File: config.mk
export PLATFORM = asap7
export DESIGN_NAME = ex_operand_stage
export DESIGN_NICKNAME = d
export VERILOG_FILES = /design/src/rtl/riscv_pkg.sv /design/src/rtl/fwd_unit.sv /design/src/rtl/ex_operand_stage.sv
export SDC_FILE = /design/constraint.sdc
export NUM_CORES = 1
export LEC_CHECK = 0
export BUFFER_PORTS_ARGS = -buffer_cell BUFx4_ASAP7_75t_R
export CAP_MARGIN = 20
export CORE_ASPECT_RATIO = 0.5
export CORE_UTILIZATION = 37
export CORNER = BC
export CTS_BUF_LIST = BUFx16f_ASAP7_75t_R
export CTS_CLUSTER_DIAMETER = 15
export DETAILED_ROUTE_END_ITERATION = 8
export PLACE_DENSITY = 0.67
export RECOVER_POWER = 25
export SLEW_MARGIN = 0
export SYNTH_ARGS = -nofsm -noshare
export SYNTH_HDL_FRONTEND = slang
export SYNTH_SLANG_ARGS = --single-unit
File: constraint.sdc
# times in ps, capacitances in fF
create_clock -name clk -period 205 [get_ports clk]
set_clock_uncertainty 15 [all_clocks]
set_input_delay 20.5 -clock clk [delete_from_list [all_inputs] [get_ports clk]]
set_output_delay 20.5 -clock clk [all_outputs]
set_load 5 [all_outputs]
File: src/rtl/riscv_pkg.sv
// Shared definitions for the pipelined RV32I core: ALU op encodings,
// forwarding-source select and the ID/EX register layout.
package riscv_pkg;

  localparam int PKG_XLEN      = 32;
  localparam int PKG_REGADDR_W = 5;

  localparam logic [2:0] ALU_ADD = 3'b000;
  localparam logic [2:0] ALU_SUB = 3'b001;
  localparam logic [2:0] ALU_AND = 3'b010;
  localparam logic [2:0] ALU_OR  = 3'b011;
  localparam logic [2:0] ALU_XOR = 3'b100;
  localparam logic [2:0] ALU_SLT = 3'b101;
  localparam logic [2:0] ALU_SLL = 3'b110;
  localparam logic [2:0] ALU_SRL = 3'b111;

  typedef enum logic [1:0] {
    FWD_RF  = 2'd0,
    FWD_WB  = 2'd1,
    FWD_MEM = 2'd2
  } fwd_sel_t;

  // An all-zero id_ex_t is a bubble with an add opcode.
  typedef struct packed {
    logic                     valid;
    logic [PKG_REGADDR_W-1:0] rs1;
    logic [PKG_REGADDR_W-1:0] rs2;
    logic [PKG_REGADDR_W-1:0] rd;
    logic [PKG_XLEN-1:0]      rd1;
    logic [PKG_XLEN-1:0]      rd2;
    logic [PKG_XLEN-1:0]      imm;
    logic [PKG_XLEN-1:0]      pc;
    logic                     alusrc;
    logic [2:0]               alucontrol;
    logic                     regwrite;
    logic                     memread;
    logic                     memwrite;
    logic                     branch;
  } id_ex_t;

endpackage

File: src/rtl/fwd_unit.sv
// Operand forwarding for one source register: picks EX/MEM, MEM/WB or the
// register-file value. EX/MEM is the younger result, so it takes priority.
module fwd_unit
  import riscv_pkg::*;
#(
  parameter int XLEN      = 32,
  parameter int REGADDR_W = 5
) (
  input  logic [REGADDR_W-1:0] i_rs,
  input  logic [XLEN-1:0]      i_rf_data,
  input  logic [REGADDR_W-1:0] i_m_rd,
  input  logic                 i_m_regwrite,
  input  logic [XLEN-1:0]      i_m_data,
  input  logic [REGADDR_W-1:0] i_w_rd,
  input  logic                 i_w_regwrite,
  input  logic [XLEN-1:0]      i_w_data,
  output logic [XLEN-1:0]      o_data,
  output fwd_sel_t             o_sel
);

  // x0 is hardwired to zero, so a write to it must never be forwarded.
  always_comb begin
    o_sel = FWD_RF;
    if (i_m_regwrite && (i_m_rd != '0) && (i_m_rd == i_rs)) begin
      o_sel = FWD_MEM;
    end else if (i_w_regwrite && (i_w_rd != '0) && (i_w_rd == i_rs)) begin
      o_sel = FWD_WB;
    end
  end

  always_comb begin
    o_data = i_rf_data;
    case (o_sel)
      FWD_MEM: o_data = i_m_data;
      FWD_WB:  o_data = i_w_data;
      default: o_data = i_rf_data;
    endcase
  end

endmodule

File: src/rtl/ex_operand_stage.sv
// ID/EX pipeline register with operand forwarding into the ALU and
// load-use hazard detection that stalls decode for one cycle.
module ex_operand_stage
  import riscv_pkg::*;
#(
  parameter int XLEN      = 32,
  parameter int REGADDR_W = 5
) (
  input  logic                 clk,
  input  logic                 reset_n,
  input  logic                 d_valid,
  input  logic [REGADDR_W-1:0] d_rs1,
  input  logic [REGADDR_W-1:0] d_rs2,
  input  logic [REGADDR_W-1:0] d_rd,
  input  logic [XLEN-1:0]      d_rd1,
  input  logic [XLEN-1:0]      d_rd2,
  input  logic [XLEN-1:0]      d_imm,
  input  logic [XLEN-1:0]      d_pc,
  input  logic                 d_alusrc,
  input  logic [2:0]           d_alucontrol,
  input  logic                 d_regwrite,
  input  logic                 d_memread,
  input  logic                 d_memwrite,
  input  logic                 d_branch,
  input  logic                 flush_e,
  input  logic [REGADDR_W-1:0] m_rd,
  input  logic                 m_regwrite,
  input  logic [XLEN-1:0]      m_aluresult,
  input  logic [REGADDR_W-1:0] w_rd,
  input  logic                 w_regwrite,
  input  logic [XLEN-1:0]      w_result,
  output logic [XLEN-1:0]      e_srca,
  output logic [XLEN-1:0]      e_srcb,
  output logic [2:0]           e_alucontrol,
  output logic [XLEN-1:0]      e_writedata,
  output logic [REGADDR_W-1:0] e_rd,
  output logic [XLEN-1:0]      e_pc,
  output logic [XLEN-1:0]      e_imm,
  output logic                 e_valid,
  output logic                 e_regwrite,
  output logic                 e_memread,
  output logic                 e_memwrite,
  output logic                 e_branch,
  output logic                 stall_d
);

  id_ex_t          r_ex;
  logic            w_hazard;
  logic [XLEN-1:0] w_fwd_a;
  logic [XLEN-1:0] w_fwd_b;
  fwd_sel_t        w_sel_a;
  fwd_sel_t        w_sel_b;
  logic [3:0]      w_unused_fwd_sel;

  // The load in E has no data until MEM, so its consumer must wait a cycle.
  assign w_hazard = r_ex.valid && r_ex.memread && (r_ex.rd != '0) && d_valid &&
                    ((r_ex.rd == d_rs1) || (r_ex.rd == d_rs2));
  assign stall_d  = w_hazard && !flush_e;

  always_ff @(posedge clk or negedge reset_n) begin
    if (!reset_n) begin
      r_ex <= '0;
    end else if (flush_e || stall_d || !d_valid) begin
      r_ex <= '0;
    end else begin
      r_ex.valid      <= 1'b1;
      r_ex.rs1        <= d_rs1;
      r_ex.rs2        <= d_rs2;
      r_ex.rd         <= d_rd;
      r_ex.rd1        <= d_rd1;
      r_ex.rd2        <= d_rd2;
      r_ex.imm        <= d_imm;
      r_ex.pc         <= d_pc;
      r_ex.alusrc     <= d_alusrc;
      r_ex.alucontrol <= d_alucontrol;
      r_ex.regwrite   <= d_regwrite;
      r_ex.memread    <= d_memread;
      r_ex.memwrite   <= d_memwrite;
      r_ex.branch     <= d_branch;
    end
  end

  fwd_unit #(.XLEN(XLEN), .REGADDR_W(REGADDR_W)) u_fwd_rs1 (
    .i_rs         (r_ex.rs1),
    .i_rf_data    (r_ex.rd1),
    .i_m_rd       (m_rd),
    .i_m_regwrite (m_regwrite),
    .i_m_data     (m_aluresult),
    .i_w_rd       (w_rd),
    .i_w_regwrite (w_regwrite),
    .i_w_data     (w_result),
    .o_data       (w_fwd_a),
    .o_sel        (w_sel_a)
  );

  fwd_unit #(.XLEN(XLEN), .REGADDR_W(REGADDR_W)) u_fwd_rs2 (
    .i_rs         (r_ex.rs2),
    .i_rf_data    (r_ex.rd2),
    .i_m_rd       (m_rd),
    .i_m_regwrite (m_regwrite),
    .i_m_data     (m_aluresult),
    .i_w_rd       (w_rd),
    .i_w_regwrite (w_regwrite),
    .i_w_data     (w_result),
    .o_data       (w_fwd_b),
    .o_sel        (w_sel_b)
  );

  // Select codes are only of interest when probing the hierarchy.
  assign w_unused_fwd_sel = {w_sel_a, w_sel_b};

  assign e_srca       = w_fwd_a;
  assign e_writedata  = w_fwd_b;
  assign e_srcb       = r_ex.alusrc ? r_ex.imm : w_fwd_b;
  assign e_alucontrol = r_ex.alucontrol;
  assign e_rd         = r_ex.rd;
  assign e_pc         = r_ex.pc;
  assign e_imm        = r_ex.imm;
  assign e_valid      = r_ex.valid;
  assign e_regwrite   = r_ex.regwrite;
  assign e_memread    = r_ex.memread;
  assign e_memwrite   = r_ex.memwrite;
  assign e_branch     = r_ex.branch;

endmodule

# Yosys cells after proc, flatten, opt, wreduce, memory -nomap -nowiden
# Index checks and enable logic that the tools add are counted.
word_totals:
  register_bits: 152
  input_bits: 231
  out_inout_bits: 174
  elab_cells: 51
classes:
  eq_ne: 10
  n_mux: 8
  n_reduce_logical: 19
op_table:
  columns: ["operator", "n"]
  rows:
  - ["2-to-1 mux 152 bit", 1]
  - ["one-hot mux 32 bit (2 select lines)", 2]
  - ["2-to-1 mux 32 bit", 1]
  - ["equality test 5 bit", 6]
  - ["nonzero test 5 bit", 3]
  - ["logical AND 1 bit", 11]
  - ["equality test 2 x 1 -> 1 bit, second input constant", 2]
  - ["equality test 2 bit, second input constant", 2]
  - ["2-to-1 mux 2 bit", 2]
  - ["logical OR 1 bit", 3]
  - ["logical NOT 1 bit", 2]
  - ["2-to-1 mux 1 bit", 2]

# Longest topological paths before layout
# Gate-level depths: netlist of run 1.
logic_depth:
  depth_word: 8
  depth_mapped: 7
  depth_no_buf: 5

# By module
# From an unflattened synthesis of run 1, not the netlist that was laid out.
unflattened:
  cells_unflattened: 1038
  area_unflattened_um2: 141.091
modules_own_cells:
  columns: ["module", "n_inst", "cells_each", "area_per_inst_um2", "seq_area_each_um2"]
  rows:
  - ["ex_operand_stage", 1, 682, 98.167, 57.620]
  - ["fwd_unit", 2, 178, 21.462, 0.000]

# Worst setup path after synthesis of run 1
# OpenSTA, ideal clock, no wires.
synth_path:
  path_kind: "register to output"
  from: "register r_ex[143] (netlist bit)"
  to: "output port e_srcb[10]"
  arrival_time_ps: 202.6
  required_time_ps: 169.5
  setup_slack_ps: -33.1
  path_stages_with_launch: 7
  n_path_buf: 1
  cell_sequence: "DFFASRHQNx1 XNOR2x1 OR4x2 BUFx6f OR3x1 OA211x2 OA22x2"
synth_via:
  elab_chain_cells: 7
  elab_cells_between_ends: 10
  classes_between: "4 x eq/ne; 4 x mux; 2 x reduce/logical"
synth_lines:
  columns: ["item", "line_no", "rtl"]
  rows:
  - ["start: declaration", "ex_operand_stage.sv:47", "id_ex_t r_ex;"]
  - ["equality test 5 bit", "fwd_unit.sv:26", "end else if (i_w_regwrite && (i_w_rd != '0) && (i_w_rd == i_rs)) begin"]
  - ["logical AND 1 bit", "fwd_unit.sv:26", null]
  - ["2-to-1 mux 1 bit", "fwd_unit.sv:26", null]
  - ["2-to-1 mux 2 bit *", "fwd_unit.sv:24", "if (i_m_regwrite && (i_m_rd != '0) && (i_m_rd == i_rs)) begin"]
  - ["equality test 2 x 1 -> 1 bit or equality test 2 bit (tied branches)", "fwd_unit.sv:33", "case (o_sel)"]
  - ["one-hot mux 32 bit (2 select lines) *", "fwd_unit.sv:33", null]
  - ["2-to-1 mux 32 bit *", "ex_operand_stage.sv:114", "assign e_srcb = r_ex.alusrc ? r_ex.imm : w_fwd_b;"]
  - ["end: declaration", "ex_operand_stage.sv:33", "output logic [XLEN-1:0] e_srcb,"]
# Every way passes the cells marked *; elsewhere a longest branch is shown, timed or not.

# Worst setup path in the final report of run 1
layout_path:
  from: "register r_ex[141] (netlist bit)"
  to: "output port e_srcb[3]"
# The elaborated chain is that of the path after synthesis.

==> results of run 1 <==
-- worst max-delay path, cell delays in order, from the launching register on --
cell	delay, ps
DFFASRHQNx1	51
XNOR2x1	20
OR4x2	37
BUFx6f	17
BUFx6f	16
OR3x1	20
OA211x2	29
OA22x2	21
BUFx6f	15
-- layout make-up --
| cell class | instances | share of cell area |
|---|---|---|
| Clock buffer | 17 | 0.02393 |
| Clock inverter | 14 | 0.004607 |
| Inverter | 144 | 0.02764 |
| Multi-Input combinational cell | 460 | 0.2214 |
| Sequential cell | 152 | 0.2529 |
| Tap cell | 118 | 0.01510 |
| Tie cell | 152 | 0.02918 |
| Timing Repair Buffer | 974 | 0.4252 |
-- kinds of logic (layout without fill, tap and decap cells) --
kind of cell	count (synthesis)	after routing	synth area share
AOI/OAI and AO/OA	193	193	0.1829
DFF	152	152	0.4597
and+or+nand+nor	237	237	0.1731
other	1	152	0.0003490
buffers and inverters	288	1149	0.1447
xor gates and xnor gates	30	30	0.03920
-- registers in the layout, indices dropped and copies added, names as in the netlist --
register	cells
r_ex	75
e_imm	32
e_pc	32
e_rd	5
e_alucontrol	3
e_branch	1
e_memread	1
e_memwrite	1
e_regwrite	1
e_valid	1
-- cells in the final DEF (no fill, tap or decap) --
cell           n
AND2x4         3
AND3x1       183
AND5x2         2
AO21x1        32
AO21x2        65
AOI211x1      32
BUFx10         1
BUFx12f       33
BUFx16f       17
BUFx2        461
BUFx3         34
BUFx4        306
BUFx4f         2
BUFx6f       137
DFFASRHQNx1  152
INVx1        146
INVx2          2
INVx3          5
INVx4          2
INVx5          3
NAND2x1        2
NAND2x2        1
NAND3x2        1
NOR2x2         4
OA211x2       32
OA22x2        32
OR2x2          1
OR3x1         31
OR3x4          2
OR4x2          1
OR5x1          6
TIEHIx1      152
XNOR2x1        7
XNOR2x2       16
XOR2x2         7
-- through the flow --
| stage | hold slack (ps) | cell area (um2) | power (W) | cells | setup WS (ps) |
|---|---|---|---|---|---|
| 3_5_place_dp | 17.80 | 172.9 | 0.001570 | 1495 | -61.10 |
| 4_1_cts | -9.802 | 215.8 | 0.003080 | 1884 | -112.1 |
| 6_report | 2.058 | 227.8 | 0.003152 | 2031 | -107.2 |
| 5_1_grt | 0.7639 | 227.8 | 0.003225 | 2031 | -112.7 |
| 3_3_place_gp | 18.79 | 172.9 | 0.001565 | 1495 | -59.04 |
| 2_1_floorplan | -11.40 | 132.9 | 0.001217 | 1052 | -31.55 |
-- worst paths after layout --
kind                            from        end  cells after the start
setup / recovery           r_ex[141]  e_srcb[3]                      8
hold / removal             d_imm[22]  e_imm[22]                      4
setup reg to reg             e_rd[4]   e_imm[0]                      9
hold reg to reg            e_memread  r_ex[112]                      6
max in group asynchronous    reset_n  e_imm[10]                      4
min in group asynchronous    reset_n   e_pc[10]                      4
-- per-layer routing --
layer	part of all wire	global-route usage	vias to the layer above
M2	0.30	0.2403	6956
M7	0	0	-
M4	0.11	0.03583	398
M3	0.50	0.2690	1186
M5	0.099	0.07976	0
M1	-	-	4795
M6	0	0	0
-- power by group --
group	internal, W	switching [W]	total, W
sequential	0.000755	0.0000193	0.000775
combinational	0.000608	0.000450	0.00106
clock	0.000789	0.000530	0.00132
total	0.00215	0.000999	0.00315
-- cell usage after synthesis --
library cell  instances
AND5x2                1
TIEHIx1               1
AOI211x1             32
OA22x2               32
INVx1               144
AO21x1               67
OR4x2                 1
OR5x1                 6
OR2x2                 1
XNOR2x2              16
BUFx3                 9
NOR2x1                1
OR3x1                31
BUFx4f                1
NAND2x2               1
OA211x2              32
NAND3x2               1
AND2x2                3
AND3x1              183
AO21x2               30
BUFx2               118
NOR2x2                3
NAND2x1               2
BUFx6f               16
DFFASRHQNx1         152
XOR2x2                7
XNOR2x1               7
OR3x4                 2
AND5x1                1
-- timing repair --
item | in CTS | in global routing
endpoints found under the hold margin | 204 | 139
pin swaps | 76 | 109
setup endpoints to repair | 246 | 249
hold buffers | 315 | 139
cloned | 19 | 7
resized for setup | 287 | 51
setup buffers | 24 | 12
==> impl_metrics.json, run 1 <==
{
  "clock_sinks": 152,
  "grt_max_degree": 37,
  "core_area_um2": 329.6,
  "tightest_slew_ps": 100.4,
  "finalHoldViolCount": 0,
  "crit_fanout": 8,
  "period_share": 1.523,
  "final_max_slew_viol_count": 0,
  "cts_tree": "done",
  "ys_seq_elements": 152,
  "syn_area_um2": 125.3,
  "status": "finished with violations",
  "gr-usage-all-layers": 0.1273,
  "vdd_drop_max_v": 0.01010,
  "cts_inserted_buffers": 17,
  "yosys.area.top_type": "DFFASRHQNx1",
  "fillers": 1458,
  "seqCellArea_um2": 57.62,
  "yosys_warnings": 1,
  "p_leak_nw": 153.6,
  "clk_path_buf_depth": 2,
  "finalWirelength_um": 4848,
  "r2r_slack_ps": -42,
  "start_util": 0.3802,
  "wl_m2_um": 1433,
  "synth_cell_types": 29,
  "drt_iter0_markers": 231,
  "die_area_um2": 420.8,
  "finalSetupViolations": 249,
  "grt_overflow_total": 0,
  "worst_slack_ps": -107.2,
  "maxCapViolCount": 0,
  "endpoint_kind": "output pin",
  "rsz0062_at_grt": "yes",
  "dieHeight_um": 15.01,
  "final_antenna_net_count": 0,
  "period_needed_ps": 312.2,
  "tns_ps": -13969,
  "cts_max_level": 4,
  "via_per_inst": 6.566,
  "hp-class": "input port to flop",
  "wl_per_cell_um": 2.387,
  "numPortBuffers": 404,
  "pin_count": 405,
  "slew_headroom": 0.6864,
  "netlist_instances": 901,
  "arrival_ps": 277,
  "gp_congestion": 0.6135,
  "place_hpwl_um": 3194,
  "drt_pass1_iterations": 4,
  "synth.avg_cell_area_um2": 0.1391,
  "crit_type": "flop to output pin",
  "nets": 2132,
  "max_freq_mhz": 3203,
  "layout-drive-gt1-share": 0.6116,
  "clkLatencyLatePin_ps": 49,
  "wl_m3_um": 2413,
  "violations": "setup timing",
  "drc": 0,
  "diodes": 0,
  "worstPathRequired_ps": 170,
  "vias": 13340,
  "cts_root_buf": "BUFx16f",
  "crit_path_start_kind": "flop",
  "die_w_um": 28.03,
  "synth_area_leaders": "DFFASRHQNx1 (46%), AND3x1 (13%), BUFx2 (6.9%), INVx1 (5.0%), AO21x1 (4.7%)",
  "wl_m4_um": 518,
  "path_clk_slew_ps": 9,
  "final_core_util": 0.6912,
  "grt_pass1_vias": 12400,
  "rows": 47,
  "area_delta_synth_final_pct": 81.79,
  "multi_input_area_um2": 50.45,
  "grt_pass1_wl_um": 6658,
  "powerDensity_nw_per_um2": 13840,
  "synth_top_area_frac": 0.4597,
  "ys_seq_area_frac": 0.4597
}
Note: power is estimated with default switching activity, not from simulation.
==> run 2: changes to the inputs <==
- PLACE_DENSITY: 0.67 -> not set
- clock period: 205 -> 330 ps (I/O delays scaled with it)
==> impl_metrics.json, run 2 (same netlist as run 1, synthesis figures left out) <==
{
  "status": "finished with violations",
  "violations": "setup timing",
  "nets": 1904,
  "gp_congestion": 0.5836,
  "period_needed_ps": 330.7,
  "final_antenna_net_count": 0,
  "clock_sinks": 152,
  "clk_path_buf_depth": 2,
  "vdd_drop_max_v": 0.006073,
  "pin_count": 405,
  "tns_ps": -1.360,
  "rsz0062_at_grt": "yes",
  "worst_slack_ps": -0.7485,
  "arrival_ps": 283,
  "grt_pass1_vias": 11870,
  "cts_tree": "done",
  "place_hpwl_um": 3006,
  "grt_overflow_total": 0,
  "die_w_um": 28.03,
  "layout_common_cells": "BUFx4 (351), BUFx2 (306), AND3x1 (183)",
  "powerDensity_nw_per_um2": 9554,
  "final_max_slew_viol_count": 0,
  "crit_path_start_kind": "flop",
  "cts_root_buf": "BUFx16f",
  "largest_register": "r_ex",
  "layout.cells.most_common": "BUFx4",
  "seqCellArea_um2": 57.62,
  "hp-class": "input port to flop",
  "wl_per_cell_um": 2.322,
  "fillers": 1751,
  "grt_max_degree": 79,
  "tightest_slew_ps": 256.6,
  "period_share": 1.002,
  "core_area_um2": 329.6,
  "p_leak_nw": 115.0,
  "total_power_w": 0.001914,
  "finalHoldViolCount": 0,
  "slew_headroom": 0.1982,
  "area_delta_synth_final_pct": 59.82,
  "cts_max_level": 4,
  "max_freq_mhz": 3023,
  "multi_input_area_um2": 50.14,
  "holdWs_ps": 5.641,
  "clkLatencyLatePin_ps": 49,
  "grt_pass1_wl_um": 6258,
  "gr-usage-all-layers": 0.1191,
  "cts_inserted_buffers": 17,
  "cp_slowest_cell": "DFFASRHQNx1",
  "diodes": 0,
  "crit_type": "flop to output pin",
  "dieHeight_um": 15.01,
  "layout-drive-gt1-share": 0.5386,
  "rows": 47,
  "drt_iter0_markers": 261,
  "path_clk_slew_ps": 12,
  "start_util": 0.3802,
  "drt_pass1_iterations": 4,
  "via_per_inst": 6.606,
  "largest_reg_flops": 75,
  "slowest_delay_ps": 52,
  "numPortBuffers": 404,
  "worstPathRequired_ps": 282,
  "crit_fanout": 32,
  "maxCapViolCount": 0,
  "cp_cell_sequence": "XNOR2x1 > OR5x1 > OR2x6 > OA211x2 > OA22x2 > BUFx4",
  "endpoint_kind": "output pin",
  "finalWirelength_um": 4188,
  "die_area_um2": 420.8,
  "finalSetupViolations": 2,
  "drc": 0,
  "vias": 11920
}
-- run 2: changes by cell type in the layout (fill, tap and decap cells not counted), moves of 19 or more --
cell / delta
BUFx12f: -32
BUFx2: -155
BUFx4f: +42
AO21x2: -34
BUFx6f: -111
AO21x1: +34
BUFx4: +45
BUFx3: -19
-- run 2: report_power, final --
group	internal (W)	switching, W
clock network	0.000502	0.000358
logic	0.000316	0.000257
registers	0.000469	0.0000117
-- run 2: layout make-up --
| type | count | share of cell area |
|---|---|---|
| clock buffer | 17 | 0.02722 |
| clock inverter | 15 | 0.01034 |
| inverter | 144 | 0.03145 |
| multi-input combinational | 463 | 0.2503 |
| sequential | 152 | 0.2877 |
| tap | 118 | 0.01718 |
| tie | 152 | 0.03319 |
| timing repair buffer | 743 | 0.3426 |
-- run 2: path summary, 6_finish.rpt --
check | slack (ps) | cells past startpoint | from | to
max in group asynchronous | 168 | 3 | reset_n | r_ex[106]
min reg2reg | 86 | 3 | e_valid | r_ex[142]
min in group asynchronous | 22 | 2 | reset_n | r_ex[142]
min | 6 | 4 | d_pc[10] | e_pc[10]
max reg2reg | 68 | 5 | e_rd[3] | r_ex[126]
max | -0.7 | 6 | r_ex[141] | e_srcb[14]
-- run 2: per-layer routing --
metal	wire length, um	global-route usage	vias to the layer above
M2	1310	0.2250	6317
M5	417	0.06923	0
M7	0	0	-
M3	2107	0.2510	891
M6	0	0	0
M1	-	-	4340
M4	353	0.03891	370
-- run 2: metrics by stage --
stage | instances | area, um2 | utilization | setup slack (ps)
4_1_cts | 1802 | 199.4 | 0.6049 | -0.4309
3_5_place_dp | 1453 | 167.3 | 0.5075 | 16.50
2_1_floorplan | 1052 | 131.9 | - | 79.38
3_3_place_gp | 1453 | 167.3 | 0.5075 | 18.68
5_1_grt | 1804 | 200.3 | 0.6077 | -3.966
6_report | 1804 | 200.3 | 0.6077 | -0.7485
-- run 2: what timing repair did --
item                                    CTS  global route
resized for setup                        45            40
setup buffers                             8             2
endpoints found under the setup margin   64            88
pin swaps                                 6            10
hold buffers                            302             1
gates cloned                              7             0
hold endpoints to repair                180            12
-- run 2: worst max-delay path: cells and delay by family (launching register included) --
kind / cells / cell delay, ps
buf+inv: 1 / 22
compound gates: 2 / 56
simple gates: 2 / 73
xor+xnor: 1 / 21
flops: 1 / 52
==> run 3: changes to the inputs <==
- SKIP_CTS_REPAIR_TIMING: not set -> 1
==> impl_metrics.json, run 3 (same netlist as run 1, synthesis figures left out) <==
{
  "gr-usage-all-layers": 0.1114,
  "finalHoldViolCount": 0,
  "cts_max_level": 4,
  "drt_pass1_iterations": 4,
  "finalWirelength_um": 4220,
  "largest_reg_flops": 75,
  "crit_type": "flop to output pin",
  "wl_m4_um": 376,
  "via_per_inst": 6.620,
  "cts_root_buf": "BUFx16f",
  "hp-class": "input port to flop",
  "nets": 1905,
  "diodes": 0,
  "arrival_ps": 284,
  "cts_inserted_buffers": 17,
  "holdWs_ps": 4.599,
  "endpoint_kind": "output pin",
  "max_freq_mhz": 3008,
  "crit_path_start_kind": "flop",
  "core_area_um2": 329.6,
  "place_hpwl_um": 3006,
  "crit_fanout": 28,
  "gp_congestion": 0.5836,
  "rsz0062_at_grt": "yes",
  "grt_overflow_total": 0,
  "slew_headroom": 0.2417,
  "numPortBuffers": 404,
  "rows": 47,
  "p_leak_nw": 114.6,
  "worst_slack_ps": -2.454,
  "dieHeight_um": 15.01,
  "clk_path_buf_depth": 2,
  "grt_pass1_vias": 10150,
  "layout-drive-gt1-share": 0.5400,
  "final_antenna_net_count": 0,
  "wl_per_cell_um": 2.338,
  "wl_m2_um": 1308,
  "drt_iter0_markers": 262,
  "tns_ps": -18.39,
  "start_util": 0.3802,
  "wl_m3_um": 2085,
  "path_clk_slew_ps": 12,
  "tightest_slew_ps": 242.6,
  "period_share": 1.007,
  "finalSetupViolations": 15,
  "die_area_um2": 420.8,
  "post-place-ws_ps": 16.50,
  "grt_max_degree": 79,
  "clkLatencyLatePin_ps": 50,
  "worstPathRequired_ps": 282,
  "die_w_um": 28.03,
  "largest_register": "r_ex",
  "period_needed_ps": 332.5,
  "drc": 0,
  "layout.cells.most_common": "BUFx4",
  "final_max_slew_viol_count": 0,
  "vias": 11950,
  "vdd_drop_max_v": 0.005613,
  "clock_sinks": 152,
  "violations": "setup timing",
  "powerDensity_nw_per_um2": 9548,
  "maxCapViolCount": 0,
  "grt_pass1_wl_um": 5763,
  "status": "finished with violations",
  "layout_common_cells": "BUFx4 (373), BUFx2 (305), AND3x1 (183)",
  "area_delta_synth_final_pct": 59.62,
  "cts_tree": "done",
  "pin_count": 405
}
## run 3: final cells by class
cell class                 instances  area, um2
sequential                       152      57.62
clock buffer                      17      5.453
multi-input combinational        465      50.40
fill                            1785      129.6
inverter                         144      6.299
tie                              152      6.648
tap                              118      3.441
clock inverter                    15      2.070
timing repair buffer             742      68.12
## run 3: worst max-delay path: stages (launching register included)
cell and delay, ps:
DFFASRHQNx1 50, XNOR2x2 28, OR5x2 47, NOR2x2 15
BUFx6f 19, AO21x1 20, OA22x2 16, BUFx4 21
## run 3: through the flow
| stage | cells | util | total power [W] | area [um2] |
|---|---|---|---|---|
| after floorplan | 1052 | - | 0.0007517 | 131.9 |
| after global placement | 1453 | 0.5075 | 0.0009589 | 167.3 |
| after detailed placement | 1453 | 0.5075 | 0.0009615 | 167.3 |
| after CTS | 1485 | 0.5303 | 0.001817 | 174.8 |
| after global routing | 1805 | 0.6069 | 0.001961 | 200.1 |
| final | 1805 | 0.6069 | 0.001910 | 200.1 |
## run 3: report_power, final
part | internal [W] | switching (W) | leakage (nW)
clock | 0.000502 | 0.000357 | 6.67
sequential | 0.000469 | 0.0000116 | 16.0
combinational | 0.000315 | 0.000256 | 92.0
total | 0.00129 | 0.000624 | 115
## run 3: worst paths after layout
path	startpoint	slack (ps)	cells after the start	endpoint
worst max-delay path	r_ex[142]	-2	7	e_srcb[18]
worst min-delay path	d_pc[10]	5	4	e_pc[10]
worst max register to register	e_rd[3]	65	5	r_ex[119]
worst min register to register	e_valid	86	3	r_ex[142]
max in group asynchronous	reset_n	179	2	e_imm[9]
min in group asynchronous	reset_n	10	1	r_ex[142]
## run 3: per-layer routing
| layer | GRT usage | part of all wire | vias up |
|---|---|---|---|
| M7 | 0 | 0 | - |
| M6 | 0 | 0 | 2 |
| M5 | 0.08885 | 0.11 | 2 |
| M4 | 0.04334 | 0.089 | 383 |
| M3 | 0.2152 | 0.49 | 922 |
| M2 | 0.2060 | 0.31 | 6295 |
| M1 | - | - | 4346 |
